### src/rtl/serial_receiver.sv
// serial_receiver: reassembles a 32-bit word from 32/LENGTH chunks (MS chunk first), held until rxAck.
// Latency: 32/LENGTH+1 cycles from startRx with din valid every cycle; gaps stretch the frame 1:1.
// Backpressure: the held word blocks new frames until rxAck; chunks/starts arriving while held set sticky overrun.
// Optional feature: define SERIAL_RX_TIMEOUT_EN to abort a frame after TIMEOUT idle cycles (timeoutErr pulse).

module serial_receiver #(
   parameter int LENGTH  = 4,   // chunk width; must divide 32 (1, 2, 4, 8, 16, 32)
   parameter int TIMEOUT = 16   // idle cycles tolerated mid-frame, only with SERIAL_RX_TIMEOUT_EN
) (
   input  logic              clk,
   input  logic              reset,
   input  logic [LENGTH-1:0] din,
   input  logic              dinValid,
   input  logic              startRx,
   input  logic              rxAck,
   output logic [31:0]       dout,
   output logic              rxDone,
   output logic              rxBusy,
   output logic              overrun,
   output logic              timeoutErr
);

   // Number of chunks per word; the counter is 6 bits so LENGTH=1 (32 chunks) fits.
   localparam int         CHUNKS     = 32 / LENGTH;
   localparam logic [5:0] COUNT_LOAD = 6'(CHUNKS);

   typedef enum logic [1:0] {
      IDLE = 2'd0,
      RECV = 2'd1,
      HOLD = 2'd2
   } state_t;

   state_t      state;
   state_t      state_next;
   logic [31:0] shift_reg;
   logic [31:0] shift_next;
   logic [31:0] shift_in;      // shift register with the current chunk appended at the LSB end
   logic [5:0]  count;
   logic [5:0]  count_next;
   logic [31:0] dout_next;
   logic        overrun_next;
   logic        timeout_hit;   // abort request from the idle watchdog

   // A single chunk fills the whole word, so there is nothing to shift in that case.
   generate
      if (LENGTH == 32) begin : g_single_chunk
         assign shift_in = 32'(din);
      end else begin : g_multi_chunk
         assign shift_in = {shift_reg[31-LENGTH:0], din};
      end
   endgenerate

`ifdef SERIAL_RX_TIMEOUT_EN
   // Width holds TIMEOUT itself so the counter never wraps before the compare fires.
   localparam int IDLE_W = $clog2(TIMEOUT + 1);

   logic [IDLE_W-1:0] idle_cnt;

   // The abort fires on the edge that would complete the TIMEOUT-th consecutive idle cycle;
   // a restart or an accepted chunk in the same cycle takes precedence.
   assign timeout_hit = (state == RECV) && !startRx && !dinValid &&
                        (idle_cnt == IDLE_W'(TIMEOUT - 1));

   // Idle watchdog: counts dinValid-low cycles in RECV, cleared outside RECV and by any activity.
   always_ff @(posedge clk or posedge reset) begin
      if (reset) begin
         idle_cnt <= '0;
      end else if ((state != RECV) || startRx || dinValid) begin
         idle_cnt <= '0;
      end else begin
         idle_cnt <= idle_cnt + 1'b1;
      end
   end

   // One-cycle abort pulse, aligned with the FSM returning to IDLE.
   always_ff @(posedge clk or posedge reset) begin
      if (reset) begin
         timeoutErr <= 1'b0;
      end else begin
         timeoutErr <= timeout_hit;
      end
   end
`else
   // Without the watchdog RECV waits indefinitely for the remaining chunks.
   assign timeout_hit = 1'b0;
   assign timeoutErr  = 1'b0;
`endif

   // State, shift register, chunk counter, output word and sticky error flag.
   always_ff @(posedge clk or posedge reset) begin
      if (reset) begin
         state     <= IDLE;
         shift_reg <= '0;
         count     <= '0;
         dout      <= '0;
         overrun   <= 1'b0;
      end else begin
         state     <= state_next;
         shift_reg <= shift_next;
         count     <= count_next;
         dout      <= dout_next;
         overrun   <= overrun_next;
      end
   end

   // Next-state logic; startRx always wins inside RECV so a restart never captures its own-cycle din.
   always_comb begin
      state_next   = state;
      shift_next   = shift_reg;
      count_next   = count;
      dout_next    = dout;
      overrun_next = overrun;

      case (state)
         IDLE: begin
            if (startRx) begin
               state_next = RECV;
               count_next = COUNT_LOAD;
               shift_next = '0;
            end
         end

         RECV: begin
            if (startRx) begin
               // Restart: the partial word is dropped silently.
               count_next = COUNT_LOAD;
               shift_next = '0;
            end else if (dinValid) begin
               shift_next = shift_in;
               count_next = count - 6'd1;
               if (count == 6'd1) begin
                  dout_next  = shift_in;
                  state_next = HOLD;
               end
            end else if (timeout_hit) begin
               // Abandon the frame; dout keeps the last completed word.
               state_next = IDLE;
               shift_next = '0;
               count_next = '0;
            end
         end

         HOLD: begin
            if (rxAck) begin
               if (startRx) begin
                  state_next = RECV;
                  count_next = COUNT_LOAD;
                  shift_next = '0;
               end else begin
                  state_next = IDLE;
               end
            end else if (startRx || dinValid) begin
               // Sender did not wait for the consumer; the held word is preserved.
               overrun_next = 1'b1;
            end
         end

         default: begin
            state_next = IDLE;
         end
      endcase
   end

   // Status flags are pure state decodes, so they can never be high together.
   assign rxBusy = (state == RECV);
   assign rxDone = (state == HOLD);

endmodule

### config.mk
export PLATFORM = asap7
export DESIGN_NAME = serial_receiver
export DESIGN_NICKNAME = d
export VERILOG_FILES = /design/src/rtl/serial_receiver.sv
export SDC_FILE = /design/constraint.sdc
export NUM_CORES = 1
export LEC_CHECK = 0
export BUFFER_PORTS_ARGS = -buffer_cell BUFx4_ASAP7_75t_R
export CORE_UTILIZATION = 55
export CORNER = WC
export CTS_BUF_LIST = BUFx4_ASAP7_75t_R
export CTS_CLUSTER_SIZE = 28
export DETAILED_ROUTE_END_ITERATION = 8
export PLACE_DENSITY = 0.77
export SYNTH_ARGS = -nofsm -noshare
export SYNTH_HDL_FRONTEND = slang
export SYNTH_SLANG_ARGS = --single-unit
### constraint.sdc
# times in ps, capacitances in fF
create_clock -name clk -period 380 [get_ports clk]
set_input_delay 38 -clock clk [delete_from_list [all_inputs] [get_ports clk]]
set_output_delay 38 -clock clk [all_outputs]
set_load 0.5 [all_outputs]
After elaboration in Yosys (flattened, before gate mapping)
Index checks and enable logic that the tools add are counted.
W data, S select, Z words.
Word-level totals
  bits of input ports: 9
  register bits after elaboration: 73
  logic and storage cells: 41
  output and inout port bits: 36
Operators by class
  eq/ne operators: 9
  bitwise operators: 2
  multiplexer cells: 17
  add/sub/neg operators: 1
  reductions and logical operators: 7
Operators by type and width (count)
  $mux W32: 4
  $pmux W32 S3: 1
  $mux W6: 4
  $pmux W6 S3: 1
  $mux W2: 5
  $ne A2 B2 Y1 const B: 4
  $eq A6 B1 Y1 const B: 1
  $pmux W2 S3: 1
  $reduce_and A3 Y1: 2
  $sub A6 B1 Y6 const B: 1
  $reduce_and A5 Y1: 1
  $reduce_and A4 Y1: 1
  $ne A3 B3 Y1 const B: 1
  $reduce_bool A3 Y1: 1
  $eq A2 B1 Y1 const B: 1
  $eq A2 B2 Y1 const B: 1
  $logic_not A2 Y1: 1
  $ne A2 B1 Y1 const B: 1
  $not A1 Y1: 2
  $logic_or A1 B1 Y1: 1
  $mux W1: 1

Longest topological paths before layout
Gate-level depths: netlist of the first run.
  depth in word-level cells: 5
  mapped depth: 6
  gate-level depth less buffers: 4

Worst setup path before layout of the first run
No wires, ideal clock.
  kind: flip-flop to flip-flop
  start: register state[0]
  end: register count[4]
  buffers on the path: 2
  cell stages (with the launch flop): 7
  data required time: 340.4 ps
  setup time: 39.6 ps
  data arrival time: 325.3 ps
  period minus slack after synthesis: 364.9 ps
  slack: 15.1 ps
  cell sequence: DFFASRHQNx1 -> INVx1 -> AO21x1 -> AO21x1 -> BUFx6f -> BUFx6f -> OAI21x1
Between the ends
  longest elaborated chain between the ends: 3
  elaborated cells between the ends (all ways): 8
  classes of those cells: 4 x eq/ne; 1 x mux; 3 x reduce/logical
Ends and longest elaborated chain
  start, declared: line 33  | state_t state;
  start signal, assigned: line 98  | state <= state_next;
  $eq A2 B1 Y1, or another cell as far along: line 114  | case (state)
  $ne A3 B3 Y1 (no line), or another cell as far along
  $reduce_and A3 Y1 (no line)
  end signal, assigned: line 100  | count <= count_next;
  end, declared: line 38  | logic [5:0] count;
Several ways; a longest one is shown, not always the timed one.
A chain may end at the register's enable or synchronous reset.

Worst setup path after layout of the first run
  start: register state[0]
  end: register shift_reg[23]
Between the ends
  longest elaborated chain between the ends: 3
  elaborated cells between the ends (all ways): 8
  classes of those cells: 4 x eq/ne; 1 x mux; 3 x reduce/logical
Ends and longest elaborated chain
  $eq A2 B1 Y1, or another cell as far along: line 114
  $ne A3 B3 Y1 (no line), or another cell as far along
  $reduce_and A3 Y1 (no line)
  end signal, assigned: line 99  | shift_reg <= shift_next;
  end, declared: line 35  | logic [31:0] shift_reg;
Several ways; a longest one is shown, not always the timed one.

==> results of run 1 <==
## through the flow
step | power, mW | util (%)
final | 0.478 | 72.2
after CTS | 0.475 | 70.1
after global routing | 0.496 | 72.2
after detailed placement | 0.373 | 67.1
after floorplan | 0.301 | -
after global placement | 0.369 | 67.1
## worst max-delay path by stage
stage,startpoint,end
finish,state[0],shift_reg[23]
global route,state[0],shift_reg[6]
CTS,state[1],rxBusy
detailed placement,state[0],dout[2]
global placement,state[0],dout[6]
floorplan,state[0],count[4]
## final cells by class
type	instances	area, µm²
repair buffers	88	9.05
clock buffers	9	0.919
multi-input cells	161	17.9
inverters	50	2.29
well taps	68	1.98
flip-flops and latches	69	26.2
clock inverters	7	0.525
tie cells	70	3.06
fillers	443	23.8
## power by group
group          internal [mW]  switching (mW)  leakage, nW
sequential             0.193          0.0307          163
combinational         0.0893          0.0613          482
clock                 0.0394          0.0640         22.6
## per-layer routing
metal	wire length, µm	vias up	GRT usage [%]
M7	0	-	0
M4	113	30	2.37
M6	0	0	0
M1	-	1316	-
M3	489	299	17.5
M2	366	2061	22.4
M5	23	0	2.89
## what timing repair did
action,CTS,global route
endpoints found under the setup margin,34,63
setup buffers,7,13
gates resized for setup,9,17
endpoints found under the hold margin,28,0
hold buffers,1,0
cloned,1,3
pin swaps,1,2
## placed cells by master, fill, tap and decap left out, drive strengths merged
cell | netlist | final
AND2 | 3 | 3
AND3 | 5 | 5
AND4 | 36 | 36
AND5 | 1 | 1
AO21 | 7 | 7
AO221 | 2 | 2
AOI21 | 33 | 33
AOI211 | 1 | 1
BUF | 30 | 97
DFFASRHQN | 69 | 69
INV | 50 | 57
NAND2 | 2 | 2
NAND3 | 1 | 1
NOR2 | 3 | 3
OA21 | 1 | 1
OA211 | 2 | 2
OAI21 | 30 | 30
OR2 | 2 | 2
OR3 | 2 | 2
OR4 | 1 | 1
OR5 | 29 | 29
TIEHI | 1 | 69
TIELO | 1 | 1
## Yosys cell counts, drive strengths merged (2+ instances only)
cell type and number:
AO221 2, AO21 7, AND4 36, DFFASRHQN 69, BUF 30, AND3 5
OR5 29, AND2 3, OA211 2, OR2 2, NOR2 3, OAI21 30
AOI21 33, INV 50, NAND2 2, OR3 2
## worst register-to-register path: cells and delay by family, from the launching register on
| family | cells | stage delay, ps |
|---|---|---|
| AND/OR/NAND/NOR | 1 | 38 |
| AO/OA/AOI/OAI | 2 | 77 |
| buffers and inverters | 3 | 124 |
| flip-flops | 1 | 109 |
## cell families after synthesis
group	count (synthesis)	share of synthesized area, %
compound gates	76	18.0
buf+inv	80	9.79
flops	69	53.7
other cells	2	0.180
simple gates	85	18.3
==> impl_metrics.ini, run 1 <==
[worst_setup_path]
arrival_ps = 440
critPathMaxStageDelay_ps = 109
critPathRequiredTime_ps = 439
cp_common_cell = BUFx3
cpMaxStageDelayCell = DFFASRHQNx1
critPathMaxFanout = 5
cp_num_cells = 6
rrSetupSlack_ps = -1
timing.rr.start = state[0]
path_class = flop to flop
r2r_cells = 6
reg2reg_to = shift_reg[23]
crit_buf_inv = 3
path_cells = BUFx3 -> BUFx6f -> AND3x4 -> AO21x2 -> BUFx3 -> OAI21x1
crit_path_end_kind = flop
start_kind = flop
crit_family = buffers and inverters

[outcome]
violations = negative setup slack
status = complete, but fails checks

[floorplanning]
die_w_um = 11.4
initial_core_util_pct = 56.8
die_y_um = 11.4
core_um2 = 85.8
die_area_um2 = 130
std_cell_rows = 34
num_io_pins = 45

[logic_synthesis]
syn_inst = 312
synth_cell_types = 28
yosysSeqAreaShare_pct = 53.7
synth_flop_cell = DFFASRHQNx1
ys_seq_elements = 69
syn_area_um2 = 48.7
synthTopCellsByArea = DFFASRHQNx1 54%, AOI21x1 7.9%, AND4x1 7.3%
ys_async_sr_fraction_pct = 100
syn_avg_cell_area_um2 = 0.156
synth_top_cell_area_share_pct = 53.7
yosysWarnings = 1
yosysTopAreaCell = DFFASRHQNx1

[global_route]
grt_pass1_wl_um = 1590
globalRouteTotalUtil_pct = 9.15
grt_overflow = 0
grt_pass1_vias = 3285
grt_start_max_net_pins = 31

[timing]
skew_ps = 7.10
slew_violations = 0
rsz0062_at_grt = true
hold_viol = 0
fmax_ghz = 2.62
tns_ps = -2.52
worst_pin_slew_ps = 145
setup_slack_ps = -1.07
whs_ps = 6.96
period_needed_ps = 381
period_share_pct = 100
report.final.setup_viol = 5
max_slew_margin_pct = 54.8

[job]
maxCapViolations = 0

[finish]
nets = 458
fin_area_um2 = 61.9
antennaDiodeCount = 0
final-instance-count-excl-fill = 522
syn2layout_area_growth_pct = 27.1
drive_above_1_share_pct = 26.2
largest_reg_flops = 32

[hold_path]
hold_class = input port to async pin

[power]
p_leak_nw = 668
vdd_drop_max_v = 0.00264
power_density_nw_per_um2 = 7710

[routing]
wl_um = 992
viasPerCell = 7.10
vias = 3706
drcViolationCount = 0
antenna_left = 0
post_drt_wl_per_cell_um = 1.90
first_iter_violations = 93
first_pass_iters = 2

[clock_network]
clkTransAtPathRegs_ps = 37
cts_sinks = 69
clockRootBuffer = BUFx4
cts_made_buffers = 9
insertion_delay_ps = 92
cts_tree = built
cts_htree_levels = 3
clockBufferDepth = 2

[place]
port-buffer-count = 43
hpwl_um = 651
dpl_worst_slack_ps = -5.25
dpl-instance-area_um2 = 57.5
gp_congestion = 0.572
place_inst = 482
No activity file was read; power rests on OpenSTA's default activity.
==> run 2, diff against run 1 <==
--- a/config.mk
+++ b/config.mk
@@ -15,3 +15,4 @@
 export SYNTH_ARGS = -nofsm -noshare
 export SYNTH_HDL_FRONTEND = slang
 export SYNTH_SLANG_ARGS = --single-unit
+export TNS_END_PERCENT = 1
==> constraint.sdc (replaced) <==
# times in ps, capacitances in fF
create_clock -name clk -period 401 [get_ports clk]
set_input_delay 40.1 -clock clk [delete_from_list [all_inputs] [get_ports clk]]
set_output_delay 40.1 -clock clk [all_outputs]
set_load 0.5 [all_outputs]
==> run 2 against run 1 <==
Effect of this change:
- the flow now finishes without violations
- die area unchanged
- critical path depth down 2
- clock-buffer cell count unchanged
- combinational power down 11%
- sequential cell count unchanged
- global-route usage down 0.49 points
- hold slack better by 4.6 ps
- utilization down 3.5 points
- via count down 8.8%
- register-to-register slack better by 20 ps
- routed wire length down 10%
- non-clock buffer count down 21
==> impl_metrics.ini, run 2 (same netlist as run 1, synthesis figures left out) <==
[outcome]
status = complete, no violations

[timing]
tns_ps = 0
hold_viol = 0
period_needed_ps = 399
setup_slack_ps = 1.55
report.final.setup_viol = 0
period_share_pct = 99.6
slew_violations = 0
max_slew_margin_pct = 43.9
rsz0062_at_grt = true
skew_ps = 6.74
worst_pin_slew_ps = 180
fmax_ghz = 2.50

[routing]
viasPerCell = 6.76
vias = 3379
antenna_left = 0
wl_um = 890
first_iter_violations = 111
drcViolationCount = 0
first_pass_iters = 2
post_drt_wl_per_cell_um = 1.78

[finish]
multiInputGateArea_um2 = 17.8
mostFrequentLayoutCells = 69 x DFFASRHQNx1, 69 x TIEHIx1, 52 x BUFx4
nets = 437
drive_above_1_share_pct = 22.2
ff_latch_area_um2 = 26.2
antennaDiodeCount = 0
fin_area_um2 = 58.9
syn2layout_area_growth_pct = 21.0
nFillCells = 458
largest_reg_flops = 32

[hold_path]
min_from = din[0]
hold_class = input port to flop

[clock_network]
clockBufferDepth = 2
clockRootBuffer = BUFx4
cts_sinks = 69
clkTransAtPathRegs_ps = 34
cts_tree = built
insertion_delay_ps = 91
cts_made_buffers = 9
cts_htree_levels = 3

[power]
netSwitchingPower_uw = 138
sequentialPowerShare_pct = 48.5
vdd_drop_max_v = 0.00266
combPwrFrac_pct = 31.0
p_sw_share_pct = 31.7
p_leak_nw = 567
power_density_nw_per_um2 = 7390
p_clk_share_pct = 20.5
p_int_uw = 297

[global_route]
grt_start_max_net_pins = 39
globalRouteTotalUtil_pct = 8.66
grt_pass1_wl_um = 1520
grt_pass1_vias = 3059
grt_overflow = 0

[worst_setup_path]
arrival_ps = 359
crit_path_end_kind = output pin
rrSetupSlack_ps = 19
critPathMaxFanout = 14
critPathRequiredTime_ps = 361
start_kind = flop
path_class = flop to output pin
timing.rr.start = state[0]
startpoint = state[0]

[floorplanning]
std_cell_rows = 34
core_um2 = 85.8
die_area_um2 = 130
initial_core_util_pct = 56.8
die_w_um = 11.4
die_y_um = 11.4
num_io_pins = 45

[place]
dpl-instance-area_um2 = 57.1
port-buffer-count = 43
hpwl_um = 632
gp_congestion = 0.598
dpl_worst_slack_ps = 30.8

[job]
maxCapViolations = 0
==> run 2: changes by cell type in the layout (fill, tap and decap cells not counted), sizes merged <==
cell | before | now
BUF | 97 | 76
INV | 57 | 56
==> run 2: area by class of cell <==
type                    instances  area share [%]
inverters                      50            3.88
flip-flops and latches         69            44.4
tie cells                      70            5.19
clock buffers                   9            1.56
clock inverters                 6           0.643
repair buffers                 67            10.8
well taps                      68            3.36
multi-input cells             161            30.2
==> run 2: critical path, stage by stage, from the launching register on <==
cell and delay (ps):
DFFASRHQNx1 118, INVx2 27, AND2x2 45, BUFx6f 38, BUFx4 38
==> run 2: what timing repair did <==
action                                 4_1_cts  5_1_grt
gates cloned                                 0        0
setup buffers                                4        2
endpoints found under the hold margin        1        0
pin swaps                                    0        0
hold buffers                                 1        0
gates resized for setup                      5        2
setup endpoints to repair                    2        2
==> run 2: path summary, 6_finish.rpt <==
path                            endpoint  cells after the start
min reg2reg                shift_reg[25]                      1
max                               rxBusy                      4
max in group asynchronous       count[4]                      4
min                         shift_reg[0]                      4
max reg2reg                shift_reg[22]                      6
min in group asynchronous   shift_reg[9]                      3
==> run 2: power groups by stage <==
stage / registers [mW] / logic, mW / clock network, mW
2_1_floorplan: 0.212 / 0.0728 / 0
3_3_place_gp: 0.215 / 0.133 / 0
3_5_place_dp: 0.216 / 0.135 / 0
4_1_cts: 0.212 / 0.136 / 0.0899
5_1_grt: 0.215 / 0.145 / 0.0950
6_report: 0.211 / 0.135 / 0.0892
==> run 2: metrics by stage <==
step           utilization, %  cells  hold WS, ps  power [mW]
3_5_place_dp             66.5    479         81.0       0.351
4_1_cts                  68.5    498         10.1       0.438
6_report                 68.7    500         11.5       0.436
5_1_grt                  68.7    500         9.75       0.454
3_3_place_gp             66.5    479         81.2       0.348
2_1_floorplan               -    380         68.7       0.285
==> run 2: layer usage <==
| metal | GRT usage (%) | up-vias | routed length (µm) | part of all wire (%) |
|---|---|---|---|---|
| M1 | - | 1273 | - | - |
| M2 | 21.9 | 1846 | 340 | 38 |
| M3 | 15.9 | 231 | 434 | 49 |
| M4 | 2.46 | 29 | 94 | 11 |
| M5 | 2.58 | 0 | 21 | 2.4 |
| M6 | 0 | 0 | 0 | 0 |
| M7 | 0 | - | 0 | 0 |
==> run 3, diff against run 2 <==
==> constraint.sdc (replaced) <==
# times in ps, capacitances in fF
create_clock -name clk -period 446 [get_ports clk]
set_input_delay 44.6 -clock clk [delete_from_list [all_inputs] [get_ports clk]]
set_output_delay 44.6 -clock clk [all_outputs]
set_load 0.5 [all_outputs]
==> run 3 against run 2 <==
Effect of this change:
- routed wire length fell by 2.5%
- die area is the same
- sequential power is 9.5% lower
- combinational power shrank 12%
- critical endpoint is now rxDone
==> impl_metrics.ini, run 3 (same netlist as run 1, synthesis figures left out) <==
[outcome]
status = complete, no violations

[worst_setup_path]
path_class = flop to output pin
crit_path_end_kind = output pin
start_kind = flop
critPathRequiredTime_ps = 401
rrSetupSlack_ps = 44
critPathMaxFanout = 32
arrival_ps = 380

[clock_network]
clockBufferDepth = 2
clkTransAtPathRegs_ps = 33
cts_htree_levels = 3
hold_buffers = 0
cts_tree = built
cts_made_buffers = 9
cts_sinks = 69
clockRootBuffer = BUFx4
insertion_delay_ps = 91

[floorplanning]
num_io_pins = 45
die_w_um = 11.4
std_cell_rows = 34
die_area_um2 = 130
core_um2 = 85.8
die_y_um = 11.4
initial_core_util_pct = 56.8

[power]
p_int_uw = 267
p_sw_share_pct = 32.1
vdd_drop_max_v = 0.00203
combPwrFrac_pct = 30.0
netSwitchingPower_uw = 127
power_density_nw_per_um2 = 6770
p_clk_share_pct = 21.6
p_leak_nw = 556
sequentialPowerShare_pct = 48.4

[routing]
viasPerCell = 6.92
post_drt_wl_per_cell_um = 1.77
first_iter_violations = 110
antenna_left = 0
first_pass_iters = 3
wl_um = 868
drcViolationCount = 0
vias = 3397

[global_route]
grt_overflow = 0
grt_start_max_net_pins = 43
globalRouteTotalUtil_pct = 8.52
grt_pass1_wl_um = 1490
grt_pass1_vias = 3141

[place]
gp_congestion = 0.572
port-buffer-count = 43
hpwl_um = 610
dpl-instance-area_um2 = 56.8
dpl_worst_slack_ps = 49.6

[timing]
worst_pin_slew_ps = 192
rsz0062_at_grt = false
setup_slack_ps = 21.8
fmax_ghz = 2.36
tns_ps = 0
max_slew_margin_pct = 40.0
period_share_pct = 95.1
report.final.setup_viol = 0
slew_violations = 0
period_needed_ps = 424
whs_ps = 5.50
skew_ps = 6.15
hold_viol = 0

[finish]
syn2layout_area_growth_pct = 19.8
final_util_pct = 68.0
nets = 427
drive_above_1_share_pct = 20.3
fin_area_um2 = 58.3
antennaDiodeCount = 0
mostFrequentLayoutCells = 69 x DFFASRHQNx1, 69 x TIEHIx1, 52 x BUFx4
largest_reg_flops = 32

[job]
maxCapViolations = 0

[hold_path]
hold_class = input port to async pin
## run 3: cell type report
type                       instances  area [µm²]
clock buffer                       9       0.919
fill                             468        27.4
timing repair buffer              57        5.67
sequential                        69        26.2
tap                               68        1.98
multi-input combinational        161        17.8
tie                               70        3.06
clock inverter                     7       0.510
inverter                          50        2.27
## run 3: critical path: stages (launching register included)
cell,delay [ps]
DFFASRHQNx1,121
INVx4,19
BUFx3,69
AND2x2,45
BUFx4,33
## run 3: per-stage QoR
| stage | cells | total power [mW] |
|---|---|---|
| 6_report | 491 | 0.395 |
| 5_1_grt | 491 | 0.412 |
| 4_1_cts | 491 | 0.397 |
| 3_5_place_dp | 474 | 0.314 |
| 3_3_place_gp | 474 | 0.312 |
| 2_1_floorplan | 380 | 0.256 |
## run 3: worst paths after layout
path | start | end | cells after the start
setup / recovery | state[1] | rxDone | 4
hold / removal | reset | dout[10] | 2
setup reg to reg | count[0] | dout[31] | 5
hold reg to reg | shift_reg[27] | shift_reg[27] | 1
max in group asynchronous | reset | state[1] | 3
min in group clk | din[1] | shift_reg[1] | 4
## run 3: timing repair
item / 4_1_cts / 5_1_grt
setup endpoints to repair: 1 / 2
gates resized for setup: 0 / 2
setup buffers: 1 / 0
## run 3: power groups by stage
stage                     Clock [mW]  Combinational (mW)  Sequential, mW
after floorplan                    0              0.0655           0.191
after global placement             0               0.117           0.194
after global routing          0.0909               0.127           0.194
final                         0.0852               0.119           0.191
after detailed placement           0               0.119           0.195
after CTS                     0.0858               0.120           0.192
## run 3: routing by layer
metal	vias up	routed length, µm	track usage (%)
M6	0	0	0
M3	252	418	15.7
M5	0	26	3.20
M7	-	0	0
M1	1254	-	-
M2	1861	318	20.5
M4	30	104	2.77
